--- src/rtl/lsq_writeback.sv ---
// Load/store queue writeback: buffers completion pulses and serialises each entry
// into eight per-lane memory accesses, forwarding load data to the register file.
module lsq_writeback #(
  parameter int DATA_WIDTH = 16,
  parameter int ADDR_WIDTH = 8,
  parameter int FIFO_DEPTH = 4
) (
  input  logic                    clk,
  input  logic                    reset,
  input  logic                    done_bit_q,
  input  logic                    instr_bit_out_q,
  input  logic [1:0]              warp_num_out_q,
  input  logic [3:0]              dest_reg_out_q,
  input  logic [8*ADDR_WIDTH-1:0] addr_out_q,
  input  logic [7:0]              thread_mask_q,
  input  logic [8*DATA_WIDTH-1:0] reg_data_q,
  output logic [ADDR_WIDTH-1:0]   mem_addr,
  output logic                    mem_rd_en,
  output logic                    mem_wr_en,
  output logic [DATA_WIDTH-1:0]   mem_wr_data,
  input  logic [DATA_WIDTH-1:0]   mem_rd_data,
  output logic                    rf_wr_en,
  output logic [1:0]              rf_warp,
  output logic [3:0]              rf_reg,
  output logic [2:0]              rf_lane,
  output logic [DATA_WIDTH-1:0]   rf_wr_data,
  output logic                    wb_done,
  output logic [1:0]              wb_warp,
  output logic                    fifo_full,
  output logic                    busy,
  output logic                    overflow
);

  localparam int PTR_W = (FIFO_DEPTH > 1) ? $clog2(FIFO_DEPTH) : 1;
  localparam int CNT_W = $clog2(FIFO_DEPTH) + 1;

  typedef enum logic [1:0] {IDLE, ACCESS, DRAIN, DONE} state_t;

  state_t state_reg, state_next;
  logic [2:0] lane_reg, lane_next;

  logic                    fifo_instr [FIFO_DEPTH];
  logic [1:0]              fifo_warp  [FIFO_DEPTH];
  logic [3:0]              fifo_dest  [FIFO_DEPTH];
  logic [8*ADDR_WIDTH-1:0] fifo_addr  [FIFO_DEPTH];
  logic [7:0]              fifo_mask  [FIFO_DEPTH];
  logic [8*DATA_WIDTH-1:0] fifo_data  [FIFO_DEPTH];

  logic [PTR_W-1:0] wr_ptr_reg, wr_ptr_next;
  logic [PTR_W-1:0] rd_ptr_reg, rd_ptr_next;
  logic [CNT_W-1:0] count_reg, count_next;
  logic             overflow_reg, overflow_next;
  logic             push, pop, full_now;

  logic                    cur_instr_reg, cur_instr_next;
  logic [1:0]              cur_warp_reg, cur_warp_next;
  logic [3:0]              cur_dest_reg, cur_dest_next;
  logic [8*ADDR_WIDTH-1:0] cur_addr_reg, cur_addr_next;
  logic [7:0]              cur_mask_reg, cur_mask_next;
  logic [8*DATA_WIDTH-1:0] cur_data_reg, cur_data_next;

  logic [ADDR_WIDTH-1:0] addr_lane [8];
  logic [DATA_WIDTH-1:0] data_lane [8];
  logic                  lane_active;

  logic [ADDR_WIDTH-1:0] mem_addr_reg, mem_addr_next;
  logic                  mem_rd_en_reg, mem_rd_en_next;
  logic                  mem_wr_en_reg, mem_wr_en_next;
  logic [DATA_WIDTH-1:0] mem_wr_data_reg, mem_wr_data_next;
  logic                  rf_wr_en_reg, rf_wr_en_next;
  logic [1:0]            rf_warp_reg, rf_warp_next;
  logic [3:0]            rf_reg_reg, rf_reg_next;
  logic [2:0]            rf_lane_reg, rf_lane_next;
  logic                  wb_done_reg, wb_done_next;
  logic [1:0]            wb_warp_reg, wb_warp_next;
  logic                  fifo_full_reg, busy_reg;

  function automatic logic [PTR_W-1:0] ptr_inc(input logic [PTR_W-1:0] p);
    return (p == PTR_W'(FIFO_DEPTH - 1)) ? '0 : p + PTR_W'(1);
  endfunction

  // A full buffer still accepts a push when the head leaves in the same cycle.
  always_comb begin
    full_now      = (count_reg == CNT_W'(FIFO_DEPTH));
    pop           = (state_reg == IDLE) && (count_reg != '0);
    push          = done_bit_q && (!full_now || pop);
    wr_ptr_next   = push ? ptr_inc(wr_ptr_reg) : wr_ptr_reg;
    rd_ptr_next   = pop ? ptr_inc(rd_ptr_reg) : rd_ptr_reg;
    count_next    = count_reg + CNT_W'(push) - CNT_W'(pop);
    overflow_next = overflow_reg | (done_bit_q && full_now && !pop);
  end

  always_ff @(posedge clk) begin
    if (push) begin
      fifo_instr[wr_ptr_reg] <= instr_bit_out_q;
      fifo_warp[wr_ptr_reg]  <= warp_num_out_q;
      fifo_dest[wr_ptr_reg]  <= dest_reg_out_q;
      fifo_addr[wr_ptr_reg]  <= addr_out_q;
      fifo_mask[wr_ptr_reg]  <= thread_mask_q;
      fifo_data[wr_ptr_reg]  <= reg_data_q;
    end
  end

  always_comb begin
    cur_instr_next = cur_instr_reg;
    cur_warp_next  = cur_warp_reg;
    cur_dest_next  = cur_dest_reg;
    cur_addr_next  = cur_addr_reg;
    cur_mask_next  = cur_mask_reg;
    cur_data_next  = cur_data_reg;
    if (pop) begin
      cur_instr_next = fifo_instr[rd_ptr_reg];
      cur_warp_next  = fifo_warp[rd_ptr_reg];
      cur_dest_next  = fifo_dest[rd_ptr_reg];
      cur_addr_next  = fifo_addr[rd_ptr_reg];
      cur_mask_next  = fifo_mask[rd_ptr_reg];
      cur_data_next  = fifo_data[rd_ptr_reg];
    end
  end

  always_ff @(posedge clk or negedge reset) begin
    if (!reset) begin
      state_reg    <= IDLE;
      lane_reg     <= '0;
      wr_ptr_reg   <= '0;
      rd_ptr_reg   <= '0;
      count_reg    <= '0;
      overflow_reg <= 1'b0;
    end else begin
      state_reg    <= state_next;
      lane_reg     <= lane_next;
      wr_ptr_reg   <= wr_ptr_next;
      rd_ptr_reg   <= rd_ptr_next;
      count_reg    <= count_next;
      overflow_reg <= overflow_next;
    end
  end

  always_comb begin
    state_next = state_reg;
    lane_next  = lane_reg;
    case (state_reg)
      IDLE: begin
        if (pop) begin
          state_next = ACCESS;
          lane_next  = 3'd0;
        end
      end
      ACCESS: begin
        if (lane_reg == 3'd7) state_next = DRAIN;
        else                  lane_next  = lane_reg + 3'd1;
      end
      DRAIN:   state_next = DONE;
      DONE:    state_next = IDLE;
      default: state_next = IDLE;
    endcase
  end

  generate
    for (genvar gi = 0; gi < 8; gi++) begin : g_lane
      assign addr_lane[gi] = cur_addr_next[gi*ADDR_WIDTH +: ADDR_WIDTH];
      assign data_lane[gi] = cur_data_next[gi*DATA_WIDTH +: DATA_WIDTH];
    end
  endgenerate

  // Outputs are computed for the upcoming state so they land in the cycle that state is held.
  always_comb begin
    lane_active      = (state_next == ACCESS) && cur_mask_next[lane_next];
    mem_rd_en_next   = lane_active && !cur_instr_next;
    mem_wr_en_next   = lane_active && cur_instr_next;
    mem_addr_next    = lane_active ? addr_lane[lane_next] : '0;
    mem_wr_data_next = mem_wr_en_next ? data_lane[lane_next] : '0;
    rf_wr_en_next    = mem_rd_en_reg;
    rf_warp_next     = mem_rd_en_reg ? cur_warp_reg : '0;
    rf_reg_next      = mem_rd_en_reg ? cur_dest_reg : '0;
    rf_lane_next     = mem_rd_en_reg ? lane_reg : '0;
    wb_done_next     = (state_next == DONE);
    wb_warp_next     = wb_done_next ? cur_warp_reg : '0;
  end

  always_ff @(posedge clk or negedge reset) begin
    if (!reset) begin
      cur_instr_reg   <= 1'b0;
      cur_warp_reg    <= '0;
      cur_dest_reg    <= '0;
      cur_addr_reg    <= '0;
      cur_mask_reg    <= '0;
      cur_data_reg    <= '0;
      mem_addr_reg    <= '0;
      mem_rd_en_reg   <= 1'b0;
      mem_wr_en_reg   <= 1'b0;
      mem_wr_data_reg <= '0;
      rf_wr_en_reg    <= 1'b0;
      rf_warp_reg     <= '0;
      rf_reg_reg      <= '0;
      rf_lane_reg     <= '0;
      wb_done_reg     <= 1'b0;
      wb_warp_reg     <= '0;
      fifo_full_reg   <= 1'b0;
      busy_reg        <= 1'b0;
    end else begin
      cur_instr_reg   <= cur_instr_next;
      cur_warp_reg    <= cur_warp_next;
      cur_dest_reg    <= cur_dest_next;
      cur_addr_reg    <= cur_addr_next;
      cur_mask_reg    <= cur_mask_next;
      cur_data_reg    <= cur_data_next;
      mem_addr_reg    <= mem_addr_next;
      mem_rd_en_reg   <= mem_rd_en_next;
      mem_wr_en_reg   <= mem_wr_en_next;
      mem_wr_data_reg <= mem_wr_data_next;
      rf_wr_en_reg    <= rf_wr_en_next;
      rf_warp_reg     <= rf_warp_next;
      rf_reg_reg      <= rf_reg_next;
      rf_lane_reg     <= rf_lane_next;
      wb_done_reg     <= wb_done_next;
      wb_warp_reg     <= wb_warp_next;
      fifo_full_reg   <= (count_next == CNT_W'(FIFO_DEPTH));
      busy_reg        <= (state_next != IDLE);
    end
  end

  assign mem_addr    = mem_addr_reg;
  assign mem_rd_en   = mem_rd_en_reg;
  assign mem_wr_en   = mem_wr_en_reg;
  assign mem_wr_data = mem_wr_data_reg;
  assign rf_wr_en    = rf_wr_en_reg;
  assign rf_warp     = rf_warp_reg;
  assign rf_reg      = rf_reg_reg;
  assign rf_lane     = rf_lane_reg;
  // Read data arrives one cycle after the strobe; the registered enable qualifies it.
  assign rf_wr_data  = rf_wr_en_reg ? mem_rd_data : '0;
  assign wb_done     = wb_done_reg;
  assign wb_warp     = wb_warp_reg;
  assign fifo_full   = fifo_full_reg;
  assign busy        = busy_reg;
  assign overflow    = overflow_reg;

endmodule

--- config.mk ---
export PLATFORM = ihp-sg13g2
export DESIGN_NAME = lsq_writeback
export DESIGN_NICKNAME = d
export VERILOG_FILES = /design/src/rtl/lsq_writeback.sv
export SDC_FILE = /design/constraint.sdc
export NUM_CORES = 1
export LEC_CHECK = 0
export CORE_AREA = 24 24 423 426
export DETAILED_ROUTE_END_ITERATION = 8
export DIE_AREA = 0 0 447 450
export DONT_BUFFER_PORTS = 1
export PLACE_DENSITY = 0.87
export RECOVER_POWER = 100
export REMOVE_ABC_BUFFERS = 1
export SYNTH_ARGS = -nofsm -noshare
export SYNTH_HDL_FRONTEND = slang
export SYNTH_SLANG_ARGS = --single-unit
--- constraint.sdc ---
create_clock -name clk -period 1.3 [get_ports clk]
set_input_delay 0.26 -clock clk [delete_from_list [all_inputs] [get_ports clk]]
set_output_delay 0.26 -clock clk [all_outputs]
set_load 0.005 [all_outputs]
**Word-level counts from Yosys, hierarchy flattened**

Memories as Yosys holds them, arrays and structs flattened. A register that Yosys moved wholly into a read port is not among the register bits.
Index checks and enable logic that the tools add are counted.

- Bits in registers: 255
- Bits in latches: 0
- Bits in writable memories: 828
- Bits in read-only memories: 0
- Output and inout bits: 58
- Memories: 6

Memories:

| memory | words | width | read ports | clocked after Yosys merged registers in | write ports | RTL line | text |
|---|---|---|---|---|---|---|---|
| fifo_data | 4 | 128 | 1 | 0 | 1 | 47 | `logic [8*DATA_WIDTH-1:0] fifo_data [FIFO_DEPTH];` |
| fifo_addr | 4 | 64 | 1 | 0 | 1 | 45 | `logic [8*ADDR_WIDTH-1:0] fifo_addr [FIFO_DEPTH];` |
| fifo_mask | 4 | 8 | 1 | 0 | 1 | 46 | `logic [7:0] fifo_mask [FIFO_DEPTH];` |
| fifo_dest | 4 | 4 | 1 | 1 | 1 | 44 | `logic [3:0] fifo_dest [FIFO_DEPTH];` |
| fifo_warp | 4 | 2 | 1 | 1 | 1 | 43 | `logic [1:0] fifo_warp [FIFO_DEPTH];` |
| fifo_instr | 4 | 1 | 1 | 0 | 1 | 42 | `logic fifo_instr [FIFO_DEPTH];` |

- $add $sub $neg: 5
- Multipliers: 0
- Div/mod/pow operators: 0
- Magnitude comparators: 2
- Equal/unequal tests: 10
- Shift operators: 0
- Multiplexer cells: 29
- Bitwise gates (word level): 2
- Reduce and logical (&&, ||, !) cells: 16

Operators with widths:

| operator | number |
|---|---|
| $mux W128 | 1 |
| $mux W16 | 4 |
| $mux W64 | 1 |
| $bmux W16 S3 | 1 |
| $mux W8 | 4 |
| $bmux W8 S3 | 1 |
| $mux W2 | 6 |
| $eq A2 B2 Y1 const B | 5 |
| $eq A3 B3 Y1 const B | 3 |
| $mux W3 | 3 |
| $pmux W2 S4 | 1 |
| $logic_and A1 B1 Y1 | 7 |
| $pmux W3 S2 | 1 |
| $logic_not A1 Y1 | 5 |
| $add A2 B1 Y2 const B | 2 |
| $eq A2 B1 Y1 const B | 2 |
| $ge A4 B4 Y1 const B | 1 |
| $lt A3 B4 Y1 const B | 1 |
| $mux W1 | 4 |
| $mux W4 | 1 |
| $not A3 Y4 | 1 |
| $add A3 B1 Y3 | 1 |
| $add A3 B1 Y3 const B | 1 |
| $bmux W1 S3 | 1 |
| other kinds (6) | 6 |

**Longest topological paths before layout**

- Word-level depth: 9
- Mapped depth: 12
- Gate-level depth less buffers: 6

**Worst setup path before layout**

No wires, ideal clock.

- Path type: flip-flop to flip-flop
- Start: reg rd_ptr_reg[0]
- End: reg cur_addr_reg[10]
- Library setup time: 122 ps
- Data arrival time: 1,309 ps
- Required time: 1,178 ps
- Slack: -131 ps
- Cell stages (with the launch flop): 8
- Cells stage by stage: dfrbpq_1 -> buf_2 -> buf_4 -> buf_8 -> buf_2 -> buf_2 -> mux4_1 -> mux2_1

- Cells in the longest elaborated chain, start to end: 2

Ends and longest elaborated chain:

| what | RTL line | text |
|---|---|---|
| start: declaration | 50 | `logic [PTR_W-1:0] rd_ptr_reg, rd_ptr_next;` |
| start signal: assignment | 133 | `rd_ptr_reg <= rd_ptr_next;` |
| $mem_v2 Z4 W64 | -- |  |
| $mux W64 | 111 | `if (pop) begin` |
| named net cur_addr_next[10] | 58 | `logic [8*ADDR_WIDTH-1:0] cur_addr_reg, cur_addr_next;` |
| end signal: assignment | 205 | `cur_addr_reg <= cur_addr_next;` |
| end: declaration | 58 |  |

The timed path passes the listed nets, and every way through them passes these cells.
A chain may end at the register's enable or synchronous reset.

**Worst setup path in the final report**

- Start: reg lane_reg[0]
- End: reg mem_wr_data_reg[8] (netlist: mem_wr_data[8])

- Cells in the longest elaborated chain, start to end: 8

Ends and longest elaborated chain:

| what | RTL line | text |
|---|---|---|
| start: declaration | 40 | `logic [2:0] lane_reg, lane_next;` |
| start signal: assignment | 131 | `lane_reg <= lane_next;` |
| $add A3 B1 Y3 / $eq A3 B3 Y1 (equally long branches) | 151, 150 |  |
| $mux W3 | 150 | `if (lane_reg == 3'd7) state_next = DRAIN;` |
| $pmux W3 S2 | 142 | `case (state_reg)` |
| $not A3 Y4 (implied by the code) / $bmux W1 S3 (equally long branches) | 172, 168 |  |
| $bmux W16 S3 / $mux W1 (equally long branches) | 172, 168 |  |
| $mux W16 (implied by the code) / $logic_and A1 B1 Y1 (equally long branches) | 172, 168 |  |
| $mux W16 (implied by the code) / $logic_and A1 B1 Y1 (equally long branches) | 172, 170 |  |
| $mux W16 * | 172 | `mem_wr_data_next = mem_wr_en_next ? data_lane[lane_next] : '0;` |
| named net mem_wr_data_next[8] | 69 | `logic [DATA_WIDTH-1:0] mem_wr_data_reg, mem_wr_data_next;` |
| end signal: assignment | 211 | `mem_wr_data_reg <= mem_wr_data_next;` |
| end: declaration | 69 |  |

Mark *: on every way through the listed nets, which the timed path passes. The rest lies on a longest branch. The select of a mux whose other input is x is not followed.

==> summary.md <==
| Metric | Value |
|---|---|
| Slew Limit Fails | `0` |
| Design area | `about 120000 um2` |
| Layout area overhead | `32.2%` |
| Final setup margin | `-0.411 ns` |
| Number of global-route vias before repair | `33366` |
| Synth area leaders | `dfrbpq_1 (60%), mux2_1 (21%), mux4_1 (9.0%), nand3_1 (2.1%), buf_4 (1.2%)` |
| Antenna diodes | `0` |
| Sequential Power Share | `a little under half` |
| Die Footprint | `201000 um2` |
| DPL Wire Length | `127 mm` |
| WL per Instance | `about 47 um` |
| Run status | `complete, but fails checks` |
| Reg2reg start | `lane_reg[0]` |
| Total number of vias | `approximately 35000` |
| CTS tree | `done` |
| Layout Nets | `4997` |
| Lkg Pwr | `3960 nW` |
| Power density cells | `between 1000 and 1500 nW/um2` |
| RR Endpoint | `mem_wr_data[8]` |
| Num rows | `105` |
| Min Tclk post-route | `1.71 ns` |
| Data arrival, critical path | `between 1.5 and 2 ns` |
| Worst-case vdd ir drop | `34800 uV` |
| CTS max path bufs | `4` |
| Sw frac | `25.2%` |
| Failing checks | `fanout limit, setup timing` |
| Yosys cell types | `30` |
| DRT iter0 DRCs | `2978` |
| Via density per instance | `~7.2` |
| Placed cell area | `between 90000 and 100000 um2` |
| Leading area contributor after synthesis | `dfrbpq_1` |
| CP required | `1.57 ns` |
| Slew @ Worst Pin | `a little under 0.6 ns` |
| Sink Count | `approximately 1100` |
| Post-synth top cells | `dfrbpq_1 (1089), mux2_1 (1038), mux4_1 (209)` |
| HP Class | `input port to asynchronous set/reset pin` |
| Switch Pwr | `0.0413 W` |
| Seq/Total Area, Yosys | `60.4%` |
| FF+latch count, synth | `1089` |
| IO Pins | `roughly 280` |
| DRC errors left | `0` |
| FF-to-FF setup slack | `-0.41 ns` |
| Post-DRT Antenna Nets | `0` |
| Reg2Reg Depth | `10` |
| Final wirelength | `226 mm` |
| Unrepaired setup endpoints after global routing | `yes` |
| Setup Crit Path Kind | `register to register` |
| Die W | `447 um` |
| Crit. End Element | `register` |
| TritonRoute pass-1 iters | `5` |
| RePlAce Congestion | `between 0.5 and 0.6` |
| Tap Count | `0` |
| Max-Cap Viols | `0` |
| Share of cells above drive strength 1 | `14.2%` |
| CTS root buffer | `buf_16` |
| Area share of the leading cell type in the synthesized netlist | `60.4%` |
| FMAX | `just under 600 MHz` |
| Skew final | `0.0374 ns` |
| Place WS | `-0.500 ns` |
| Max reg flops | `512` |
| Internal power | `0.123 W` |
| Number of H-tree levels | `5` |
| Die outline height | `450 um` |
| Avg Synthesized Cell Area | `28.1 um2` |
| Clock power frac | `around a fifth` |
| Worst-path clk slew | `0.03 ns` |
| Slew HR | `77.0%` |
| Worst skew pair latency | `0.43 ns` |
| Antenna violations before repair | `0` |
| Post-route total power | `0.164 W` |
| Final setup fails | `just over 1000` |
| Port Buffers | `0` |
| First-pass GRT wire length | `290 mm` |
| Max-fanout violation count | `1` |
| Comb power frac | `33.1%` |
| Final Hold Viols | `0` |
| Total global-route track usage | `12.5%` |
| Initial cell density of the core | `55.8%` |
| Final period util | `132%` |
| Most common cell in the netlist | `dfrbpq_1` |
| Global route total overflow | `0` |
| Ys flop type | `dfrbpq_1` |
| Mapped cell area | `88300 um2` |
| CTS Buf Count | `~190` |
| Pin count of the biggest net entering global routing | `262` |
| Core area | `158000 um2` |
| Final cell utilization of the core | `between 70 and 80%` |
| Ys Warns | `1` |
| Synth Instances | `3142` |
| Worst Path Max Fanout | `8` |
| CP startpoint kind | `register` |
-- power groups by stage --
stage	combinational [W]	clock, W	sequential, W
5_1_grt	0.0566	0.0341	0.0777
3_3_place_gp	0.0444	0	0.0745
2_1_floorplan	0.0279	0	0.0719
4_1_cts	0.0480	0.0324	0.0753
6_report	0.0542	0.0330	0.0767
3_5_place_dp	0.0455	0	0.0751
-- critical path, stage by stage, from the launching register on --
cell      delay (ns)
dfrbpq_2        0.20
nor2b_2         0.12
a221oi_1        0.08
buf_2           0.12
buf_2           0.12
buf_8           0.11
buf_2           0.13
o21ai_1         0.22
nand3_1         0.19
a22oi_1         0.17
a22oi_1         0.08
-- layout make-up --
cell class / count / area [um2]
Timing Repair Buffer: 881 / 16600
Clock buffer: 196 / 8890
Tie cell: 828 / 6010
Fill cell: 5026 / 41600
Inverter: 7 / 38.1
Clock inverter: 1 / 5.44
Multi-Input combinational cell: 1778 / 31800
Sequential cell: 1089 / 53400
-- cells in the final DEF, fill, tap and decap left out, drive strengths merged, types with 2 or more instances in the layout --
master | synthesis | routed
or2 | 3 | 3
mux4 | 209 | 209
nor3 | 4 | 4
nor2 | 60 | 60
dlygate4sd3 | 0 | 209
buf | 267 | 868
a21oi | 8 | 8
inv | 7 | 8
xnor2 | 6 | 6
nand3 | 204 | 204
nand3b | 2 | 2
nand2b | 8 | 8
nand4 | 3 | 3
nand2 | 11 | 11
a21o | 2 | 2
nor2b | 5 | 5
dfrbpq | 1089 | 1089
a22oi | 74 | 74
mux2 | 1038 | 1038
o21ai | 108 | 108
and2 | 29 | 29
tiehi | 1 | 828
-- how the worst max path moves through the flow --
| stage | start | endpoint | depth (start not counted) |
|---|---|---|---|
| 6_report | lane_reg[0] | mem_wr_data[8] | 10 |
| 3_5_place_dp | state_reg[1] | fifo_data[2][108] | 9 |
| 4_1_cts | state_reg[1] | mem_wr_data[15] | 9 |
| 3_3_place_gp | state_reg[0] | fifo_dest[2][3] | 9 |
| 2_1_floorplan | state_reg[0] | mem_wr_data[0] | 5 |
| 5_1_grt | lane_reg[0] | mem_wr_data[8] | 10 |
-- routing by layer --
metal / wire [um] / global-route usage (%)
Metal2: 122000 / 33.0
Metal5: 64 / 0
Metal3: 84400 / 17.7
Metal4: 18900 / 1.11
-- metrics by stage --
step	instances	TNS, ns	hold WS [ns]
floorplan	3702	-5294.32	0.259
global placement	4245	-245.24	0.270
detailed placement	4246	-276.71	0.273
CTS	4674	-120.40	0.0738
global route	4780	-293.49	0.0167
finish	4780	-152.51	0.0139
-- cell families after synthesis --
logic type	Yosys count	synth area share, %
other	1	0.00822
AO/OA/AOI/OAI	193	2.15
XOR/XNOR	6	0.0986
flip-flops	1089	60.4
buffers and inverters	274	3.68
multiplexers	1247	30.3
AND/OR/NAND/NOR	332	3.30
-- what timing repair did --
item                                    4_1_cts  5_1_grt
hold endpoints to repair                    830        2
gates resized for setup                      79      244
pin swaps                                    13       21
hold buffers                                208        1
setup buffers                                24      114
endpoints found under the setup margin     1029     1052
Note: power is estimated with default switching activity, not from simulation.
